## src/rtl/mux4_arb_pkg.sv

```systemverilog
// Shared types and the round-robin pick helper for the 4:1 arbitrated mux.
package mux4_arb_pkg;

    localparam int unsigned NUM_REQ = 4;
    localparam int unsigned SEL_W   = 2;
    localparam int unsigned DATA_W  = 32;

    typedef logic [SEL_W-1:0]   sel_t;
    typedef logic [NUM_REQ-1:0] req_vec_t;

    typedef struct packed {
        logic found;
        sel_t idx;
    } pick_t;

    typedef enum logic {
        EMPTY = 1'b0,
        FULL  = 1'b1
    } state_t;

    // First requester at or after ptr, wrapping modulo NUM_REQ.
    function automatic pick_t rr_pick(req_vec_t req, sel_t ptr);
        pick_t p;
        sel_t  idx;
        p.found = 1'b0;
        p.idx   = '0;
        for (int unsigned k = 0; k < NUM_REQ; k++) begin
            idx = ptr + sel_t'(k);
            if (!p.found && req[idx]) begin
                p.found = 1'b1;
                p.idx   = idx;
            end
        end
        return p;
    endfunction

endpackage

```

## src/rtl/mux_4_1.sv

```systemverilog
// Plain combinational 4:1 word mux used as the arbiter datapath.
module mux_4_1 #(
    parameter int unsigned DATA_W = 32
) (
    input  logic [1:0]        sel_i,
    input  logic [DATA_W-1:0] d0_i,
    input  logic [DATA_W-1:0] d1_i,
    input  logic [DATA_W-1:0] d2_i,
    input  logic [DATA_W-1:0] d3_i,
    output logic [DATA_W-1:0] y_o
);

    always_comb begin
        unique case (sel_i)
            2'd0:    y_o = d0_i;
            2'd1:    y_o = d1_i;
            2'd2:    y_o = d2_i;
            default: y_o = d3_i;
        endcase
    end

endmodule

```

## src/rtl/mux4_rr_arbiter.sv

```systemverilog
// Round-robin arbiter with registered 4:1 output stage.
// Optional per-requester grant counters enabled by MUX4_ARB_PERF_EN.
module mux4_rr_arbiter
    import mux4_arb_pkg::*;
#(
    parameter int unsigned DATA_W = mux4_arb_pkg::DATA_W
) (
    input  logic              clk_i,
    input  logic              rst_i,
    input  logic [3:0]        req_valid_i,
    output logic [3:0]        req_ready_o,
    input  logic [DATA_W-1:0] input_0,
    input  logic [DATA_W-1:0] input_1,
    input  logic [DATA_W-1:0] input_2,
    input  logic [DATA_W-1:0] input_3,
    output logic [1:0]        sel_o,
    output logic              valid_o,
    input  logic              ready_i,
`ifdef MUX4_ARB_PERF_EN
    input  logic              cnt_clr_i,
    output logic [4*16-1:0]   grant_cnt_o,
`endif
    output logic [DATA_W-1:0] data_o
);

    state_t            state_q, state_d;
    logic [DATA_W-1:0] data_q, data_d;
    sel_t              sel_q, sel_d;
    sel_t              ptr_q, ptr_d;

    pick_t             pick;
    logic              can_load;
    logic              hs;
    logic [DATA_W-1:0] mux_y;

    assign pick     = rr_pick(req_valid_i, ptr_q);
    assign can_load = (state_q == EMPTY) || ready_i;
    // Ready is held low while reset is asserted, even though the state already reads EMPTY.
    assign hs       = can_load && pick.found && !rst_i;
    assign req_ready_o = hs ? req_vec_t'(4'b0001 << pick.idx) : '0;

    mux_4_1 #(.DATA_W(DATA_W)) u_mux (
        .sel_i (pick.idx),
        .d0_i  (input_0),
        .d1_i  (input_1),
        .d2_i  (input_2),
        .d3_i  (input_3),
        .y_o   (mux_y)
    );

    always_comb begin
        state_d = state_q;
        data_d  = data_q;
        sel_d   = sel_q;
        ptr_d   = ptr_q;
        if (hs) begin
            state_d = FULL;
            data_d  = mux_y;
            sel_d   = pick.idx;
            ptr_d   = pick.idx + sel_t'(1);
        end else if (state_q == FULL && ready_i) begin
            state_d = EMPTY;
        end
    end

    always_ff @(posedge clk_i or posedge rst_i) begin
        if (rst_i) begin
            state_q <= EMPTY;
            data_q  <= '0;
            sel_q   <= '0;
            ptr_q   <= '0;
        end else begin
            state_q <= state_d;
            data_q  <= data_d;
            sel_q   <= sel_d;
            ptr_q   <= ptr_d;
        end
    end

    assign valid_o = (state_q == FULL);
    assign data_o  = data_q;
    assign sel_o   = sel_q;

`ifdef MUX4_ARB_PERF_EN
    logic [15:0] cnt_q [NUM_REQ];
    logic [15:0] cnt_d [NUM_REQ];

    // Clear wins over a same-cycle grant; counts stick at all-ones.
    always_comb begin
        for (int unsigned i = 0; i < NUM_REQ; i++) begin
            cnt_d[i] = cnt_q[i];
            if (cnt_clr_i) begin
                cnt_d[i] = '0;
            end else if (hs && pick.idx == sel_t'(i) && cnt_q[i] != '1) begin
                cnt_d[i] = cnt_q[i] + 16'd1;
            end
        end
    end

    always_ff @(posedge clk_i or posedge rst_i) begin
        if (rst_i) begin
            for (int unsigned i = 0; i < NUM_REQ; i++) cnt_q[i] <= '0;
        end else begin
            for (int unsigned i = 0; i < NUM_REQ; i++) cnt_q[i] <= cnt_d[i];
        end
    end

    assign grant_cnt_o = {cnt_q[3], cnt_q[2], cnt_q[1], cnt_q[0]};
`endif

endmodule
```

## config.mk

```make
export PLATFORM = asap7
export DESIGN_NAME = mux4_rr_arbiter
export DESIGN_NICKNAME = d
export VERILOG_FILES = /design/src/rtl/mux4_arb_pkg.sv /design/src/rtl/mux_4_1.sv /design/src/rtl/mux4_rr_arbiter.sv
export SDC_FILE = /design/constraint.sdc
export NUM_CORES = 1
export LEC_CHECK = 0
export ABC_AREA = 1
export BUFFER_PORTS_ARGS = -buffer_cell BUFx2_ASAP7_75t_R
export CAP_MARGIN = 25
export CORE_MARGIN = 0.75
export CORE_UTILIZATION = 47
export CORNER = TC
export CTS_CLUSTER_SIZE = 14
export DETAILED_ROUTE_END_ITERATION = 16
export PLACE_DENSITY = 0.82
export SLEW_MARGIN = 10
export SYNTH_ARGS = -nofsm -noshare
export SYNTH_HDL_FRONTEND = slang
export SYNTH_SLANG_ARGS = --single-unit
```

## constraint.sdc

```tcl
# times in ps, capacitances in fF
create_clock -name clk_i -period 370 [get_ports clk_i]
set_clock_uncertainty 20 [all_clocks]
set_input_delay 18.5 -clock clk_i [delete_from_list [all_inputs] [get_ports clk_i]]
set_output_delay 18.5 -clock clk_i [all_outputs]
set_load 2 [all_outputs]
```

Yosys cells after proc, flatten, opt, wreduce, memory -nomap -nowiden
Index checks and enable logic that the tools add are counted.
{ "totals": {"ramBits": 0, "mem_bits_ro": 0, "n_memories": 0, "latchBits": 0, "regBits": 37, "elab_cells": 45} }
{ "classes": {"bitwise_logic": 1, "div": 0, "n_eq_ne": 2, "reduce_logical": 13, "n_lt_le_gt_ge": 4, "mux": 16, "shift": 1, "addsub": 4, "n_mul": 0} }
{ "ops": {"columns": ["operator", "n"], "rows": [
  ["32-bit case mux with 3 select lines", 1],
  ["2-bit by 3-bit < comparator with 1-bit output, second input constant", 4],
  ["3-bit two-way mux", 4],
  ["1-bit binary-select mux with 2-bit select", 4],
  ["1-bit logical AND", 6],
  ["1-bit two-way mux", 6],
  ["2-bit by 1-bit adder with 2-bit output, second input constant", 2],
  ["2-bit adder, second input constant", 2],
  ["1-bit zero test", 4],
  ["4-bit two-way mux", 1],
  ["1-bit by 2-bit left shift with 4-bit output, first input constant", 1],
  ["2-bit by 1-bit equality test with 1-bit output, second input constant", 1],
  ["2-bit equality test, second input constant", 1],
  ["2-bit zero test", 1],
  ["2-bit nonzero test", 1],
  ["1-bit logical OR", 1],
  ["1-bit NOT", 1]
]} }

Depth between registers and ports, before layout
Gate-level depths: netlist of run 1.
{ "logic_depth": {"depth_word": 15, "ltp_mapped": 15} }

Modules after synthesis
From an unflattened synthesis of run 1, not the netlist that was laid out.
{ "hier_totals": {"hier_cells": 571, "hier_area_um2": 63.423} }
{ "by_module_without_submodules": {"columns": ["module", "seq_area_each_um2", "cells_per_inst", "n_inst", "area_each_um2"], "rows": [
  ["mux_4_1", 0.000, 346, 1, 34.278],
  ["mux4_rr_arbiter", 14.026, 225, 1, 29.145]
]} }

Worst setup path before layout of run 1
No wires, ideal clock.
{ "synth_timing": {"kind": "reg2reg", "start": "reg ptr_q[0]", "end": "reg data_q[11] (netlist: data_o[11])", "stages_incl_launch_ff": 15, "path_buffers": 4, "arrival_ps": 328.4, "slack_ps": -2.2, "synth_period_minus_slack_ps": 372.2, "cell_sequence": "DFFASRHQNx1 -> BUFx6f -> BUFx12f -> NAND2x1 -> NAND2x1 -> NOR2x1 -> NAND2x1 -> NOR2x1 -> AOI21x1 -> NAND2x2 -> BUFx12f -> BUFx4f -> AND3x1 -> NOR2x1 -> AOI21x1"} }
{ "synth_via": {"elab_chain_cells": 14, "word_cells_on_any_way": 27, "cone_classes": "3 x add/sub; 2 x eq/ne; 13 x mux; 9 x reduce/logical"} }
{ "synth_lines": {"columns": ["item", "line", "source"], "rows": [
  ["start: declaration", "mux4_rr_arbiter.sv:29", "sel_t ptr_q, ptr_d;"],
  ["start signal: assignment", "mux4_rr_arbiter.sv:76", "ptr_q <= ptr_d;"],
  ["branches (longest 11 deep; another with 2-bit by 1-bit adder with 2-bit output)", null, null],
  ["3-bit two-way mux (*)", "mux4_arb_pkg.sv:29", "if (!p.found && req[idx]) begin"],
  ["2-bit equality test (tied with other cells)", "mux_4_1.sv:14", "unique case (sel_i)"],
  ["32-bit case mux with 3 select lines or 1-bit logical AND (tied branches)", "mux_4_1.sv:14, mux4_rr_arbiter.sv:39", null],
  ["end signal: assignment", "mux4_rr_arbiter.sv:74", "data_q <= data_d;"],
  ["end: declaration", "mux4_rr_arbiter.sv:27", "logic [DATA_W-1:0] data_q, data_d;"]
]} }
Every way passes the cells marked *. The select of a mux whose other input is x is not followed.
A chain may end at the register's enable or synchronous reset.

Final worst setup path of run 1
{ "layout_timing": {"start": "reg ptr_q[0]", "end": "out req_ready_o[2]"} }
{ "layout_via": {"elab_chain_cells": 15, "word_cells_on_any_way": 25, "cone_classes": "3 x add/sub; 1 x shift; 13 x mux; 8 x reduce/logical"} }
{ "layout_lines": {"columns": ["item", "line", "source"], "rows": [
  ["branches (longest 11 deep; another with 2-bit by 1-bit adder with 2-bit output)", null, null],
  ["3-bit two-way mux (*)", "mux4_arb_pkg.sv:29", null],
  ["1-bit logical AND (2 in series)", "mux4_rr_arbiter.sv:39", "assign hs = can_load && pick.found && !rst_i;"],
  ["4-bit two-way mux (*)", "mux4_rr_arbiter.sv:40", "assign req_ready_o = hs ? req_vec_t'(4'b0001 << pick.idx) : '0;"],
  ["end: declaration", "mux4_rr_arbiter.sv:11", "output logic [3:0] req_ready_o,"]
]} }
Marked as above.

==> impl_metrics.ini, run 1 <==
[place]
placed_cells = 774
hpwl_um = 1150
gp_congestion = 0.555
portBuffers = 173

[sta]
setup_viol = 39
hold_viol_final = 1
slew_violations = 0
tightest_slew_ps = 134
fmax_ghz = 2.33
rsz0062_at_grt = true
holdWs_ps = -0.458
period_share = 1.16
fin_crit_ps = 428
fin_ws_ps = -58.3
maxSlewHeadroom = 0.582

[worst_setup_path]
crit_path_end = req_ready_o[2]
end_kind = primary output
arrival_ps = 390
critPathKind = reg -> out
reg2reg_from = ptr_q[0]
start_kind = register
worstPathRequired_ps = 332
cp-startpoint = ptr_q[0]
critical_path_peak_fanout = 8
worstRegToRegCells = 16
reg2reg_to = data_o[1]
r2r_slack_ps = -50

[status]
status = complete, but fails checks
violations = negative hold slack, negative setup slack

[floorplanning]
start_util = 0.487
fp.dieH_um = 12.6
pin_count = 174
coreArea_um2 = 120
dieArea_um2 = 159
fp.dieW_um = 12.6
num_rows = 40

[route]
drcViolationCount = 0
routed_wl_um = 2840
wl_per_cell_um = 2.76
vias_per_cell = 7.18
vias = 7374
ant_nets = 0
firstDrtPassIters = 6
drtIter0Drc = 149

[synth]
ys_types = 26
syn-instance-count = 482
ys_seq_area_frac = 0.241
synth_seq_cells = 37
synth_area_per_cell_um2 = 0.121
netlist_area_um2 = 58.2
yosys_warnings = 1

[grt]
grt-ovfl-total = 0
grt_max_degree = 38
grt_pass1_wl_um = 3250
grt.total_usage = 0.160
grt_pass1_vias = 6298

[clocking]
clk_pin_slew_worst_paths_ps = 28
cts_root_buf = BUFx4
clockBufferDepth = 2
insertion_delay_ps = 57
cts.sinks = 37
cts_tree = done
numCtsBuffers = 5
htree_levels = 2

[run]
max_cap_violations = 0

[layout]
area_delta_synth_final_pct = 76.0
nFillCells = 300
drive_gt1_frac = 0.569
layout.nets = 1082
diodes = 0
instances_no_fill = 1027

[min_path]
hold_path_class = in -> reg
==> final cells by class <==
class | count | area [um2] | share of cell area
timing repair buffer | 454 | 39.0 | 0.381
sequential | 37 | 14.0 | 0.137
multi-input combinational | 333 | 41.1 | 0.402
inverter | 79 | 3.57 | 0.0349
tie | 37 | 1.62 | 0.0158
tap | 80 | 2.33 | 0.0228
clock buffer | 7 | 0.758 | 0.00740
==> layer usage <==
metal | routed length [um] | GRT usage | up-vias
M7 | 0 | 0 | -
M5 | 163 | 0.0452 | 0
M3 | 1400 | 0.351 | 1072
M1 | - | - | 2390
M6 | 0 | 0 | 0
M2 | 773 | 0.335 | 3733
M4 | 502 | 0.0397 | 179
==> cells in the mapped netlist (all sizes together) <==
cell type	instances	area, um2
AOI21	47	5.48
AND2	2	0.233
NAND3	59	9.46
OR3	1	0.0875
INV	79	3.51
NAND2	58	5.37
XOR2	1	0.175
BUF	32	3.60
OAI21	8	0.933
NOR3	13	2.08
DFFASRHQN	37	14.0
OA21	24	2.45
NOR2	86	7.70
TIEHI	1	0.0437
AND3	30	2.62
AO21	3	0.262
XNOR2	1	0.160
==> logic make-up after synthesis <==
group,after synthesis,share of synthesized area
buffers and inverters,111,0.122
flip-flops,37,0.241
AO/OA/AOI/OAI,82,0.157
XOR/XNOR,2,0.00576
other,1,0.000752
AND/OR/NAND/NOR,249,0.473
==> placed cells by master, fill, tap and decap left out, types with 3 or more instances in the layout <==
cell and count:
BUFx12f 18, TIEHIx1 37, NAND3x1 37, BUFx4 6, BUFx10 3, OA21x2 24, AO21x1 3, BUFx6f 14
NOR2x1 75, NAND2x1 45, BUFx2 374, OAI21x1 8, BUFx3 41, NOR3x1 13, AOI21x1 47, DFFASRHQNx1 37
INVx1 76, NAND2x2 13, AND3x1 28, NAND3x2 22, NOR2x2 11
==> through the flow <==
stage	TNS [ps]	util	setup WS, ps	hold slack, ps	cell area, um2
finish	-1652	0.857	-58.3	-0.458	102
global route	-1839	0.857	-61.8	-0.126	102
CTS	-1103	0.785	-40.5	-16.7	93.9
detailed placement	-654	0.629	-28.2	25.7	75.2
global placement	-356	0.629	-18.3	25.0	75.2
floorplan	0	-	0.374	7.44	59.9
==> critical path, stage by stage, from the launching register on <==
cell         delay (ps)
DFFASRHQNx1          68
BUFx6f               32
INVx6                15
NAND2x1              17
NAND2x1              18
NOR2x1               18
NAND2x1              25
NOR2x2               20
AOI21x1              22
NAND2x2              17
BUFx12f              21
NAND2x2              12
NOR2x1               15
BUFx3                24
==> timing repair <==
action	in CTS	in global routing
cloned	11	5
setup buffers	21	11
endpoints found under the setup margin	37	38
gates resized for setup	59	61
pin swaps	19	68
hold buffers	163	40
hold endpoints to repair	70	32
==> registers in the layout, indices dropped and copies added (netlist names) <==
name,cells
valid_o,1
ptr_q,2
data_o,32
sel_o,2
==> worst min-delay path by stage <==
stage           startpoint    endpoint  depth (start not counted)
2_1_floorplan  input_3[10]  data_o[10]                          2
3_3_place_gp    input_3[9]   data_o[9]                          3
3_5_place_dp   input_3[28]  data_o[28]                          3
4_1_cts        input_2[27]  data_o[27]                          5
5_1_grt        input_2[22]  data_o[22]                          6
6_report       input_2[22]  data_o[22]                          6
Power of run 1 is not shown: default switching activity piles up to over one toggle a cycle in this logic, so the estimate is an artifact.
==> run 2, diff against run 1 <==
Settings changed: PLACE_DENSITY 0.82 to 0.86.
==> run 2 against run 1 <==
Net effect: the flow still finishes with violations (negative hold slack, negative setup slack); non-clock buffer count grew 11; sequential share of layout area grew 0.18 points; die area is the same; worst hold slack lost 0.71 ps; first-iteration DRC count shrank 23%; cell count grew 1.2%; register-to-register slack lost 9 ps; worst setup slack lost 3.7 ps; via count shrank 3.6%; global-route usage shrank 0.62 points; utilization shrank 1.1 points; maximum frequency shrank 0.87%; critical path type unchanged.
==> impl_metrics.ini, run 2 (same netlist as run 1, synthesis figures left out) <==
[route]
routed_wl_um = 2620
drcViolationCount = 0
wl_per_cell_um = 2.52
drtIter0Drc = 115
ant_nets = 0
vias_per_cell = 6.84
vias = 7106
firstDrtPassIters = 6

[grt]
grt-ovfl-total = 0
grt_pass1_wl_um = 3140
grt_max_degree = 38
grt_pass1_vias = 6052
grt.total_usage = 0.153

[place]
placed_cell_area_um2 = 75.4
place_ws_ps = -29.6
hpwl_um = 1180
gp_congestion = 0.575
portBuffers = 173

[sta]
fin_crit_ps = 432
period_share = 1.17
tightest_slew_ps = 116
rsz0062_at_grt = true
slew_violations = 0
fin_ws_ps = -62.0
holdWs_ps = -1.17
setup_viol = 40
fmax_ghz = 2.31
hold_viol_final = 1
maxSlewHeadroom = 0.638

[floorplanning]
start_util = 0.487
pin_count = 174
num_rows = 40
fp.dieW_um = 12.6
dieArea_um2 = 159
coreArea_um2 = 120
fp.dieH_um = 12.6

[clocking]
cts_root_buf = BUFx4
clk_pin_slew_worst_paths_ps = 26
numCtsBuffers = 5
htree_levels = 2
clockBufferDepth = 2
insertion_delay_ps = 58
cts.sinks = 37
cts_tree = done

[worst_setup_path]
crit_path_frequent_cell = BUFx6f
arrival_ps = 394
max_stage_delay_ps = 68
worstPathRequired_ps = 332
slowest_stage = DFFASRHQNx1
start_kind = register
end_kind = primary output
critPathKind = reg -> out
cp_cell_sequence = BUFx6f > BUFx6f > NAND2x2 > INVx2 > NOR2x1 > NAND2x1 > NOR2x1 > NAND2x1 > OAI21x1 > NOR2x2 > BUFx24 > NAND2x2 > NOR2x2 > BUFx6f
critical_path_peak_fanout = 7

[layout]
final_area_um2 = 101
layout.nets = 1093
drive_gt1_frac = 0.557
area_delta_synth_final_pct = 73.7
fin_util = 0.846
mostFrequentLayoutCells = BUFx2 (385), INVx1 (77), NOR2x1 (76)
final_common_cell = BUFx2
diodes = 0
largest_reg_flops = 32

[min_path]
hold_path_class = in -> reg

[run]
max_cap_violations = 0

[status]
status = complete, but fails checks
violations = negative hold slack, negative setup slack
[run 2: stage by stage]
step,instances,setup TNS [ps]
floorplan,518,0
global placement,773,-337
detailed placement,773,-670
CTS,970,-1186
global route,1039,-2108
finish,1039,-1825
[run 2: final cells by class]
class | instances | area [um2]
Clock buffer | 6 | 0.714
Clock inverter | 2 | 0.146
Fill cell | 304 | 18.5
Inverter | 79 | 3.54
Multi-Input combinational cell | 333 | 39.4
Sequential cell | 37 | 14.0
Tap cell | 80 | 2.33
Tie cell | 37 | 1.62
Timing Repair Buffer | 465 | 39.4
[run 2: final timing paths]
check                      cells past startpoint             end  slack, ps        start
min in group asynchronous                      4      data_o[18]          5        rst_i
setup / recovery                              14  req_ready_o[1]        -62     ptr_q[0]
setup reg to reg                              17      data_o[11]        -59     ptr_q[0]
hold reg to reg                                2        sel_o[0]         50     sel_o[0]
hold / removal                                 5      data_o[10]         -1  input_3[10]
max in group asynchronous                      4       data_o[2]        295        rst_i
[run 2: critical path: cells and delay by family (launching register included)]
family / cells / cell delay (ps)
simple gates: 8 / 129
buf+inv: 5 / 116
compound gates: 1 / 19
flops: 1 / 68
[run 2: timing repair]
action	in CTS	in global routing
pin swaps	27	42
setup buffers	22	17
endpoints found under the setup margin	37	40
cloned	5	3
resized for setup	54	35
hold buffers	162	54
endpoints found under the hold margin	70	32
[run 2: routing by layer]
metal  GRT usage  wire [um]  vias up
M1             -          -     2419
M2         0.308        681     3604
M3         0.351       1370      905
M4        0.0355        414      178
M5        0.0431        149        0
M6             0          0        0
M7             0          0        -
Power of run 2 is left out for the same reason.
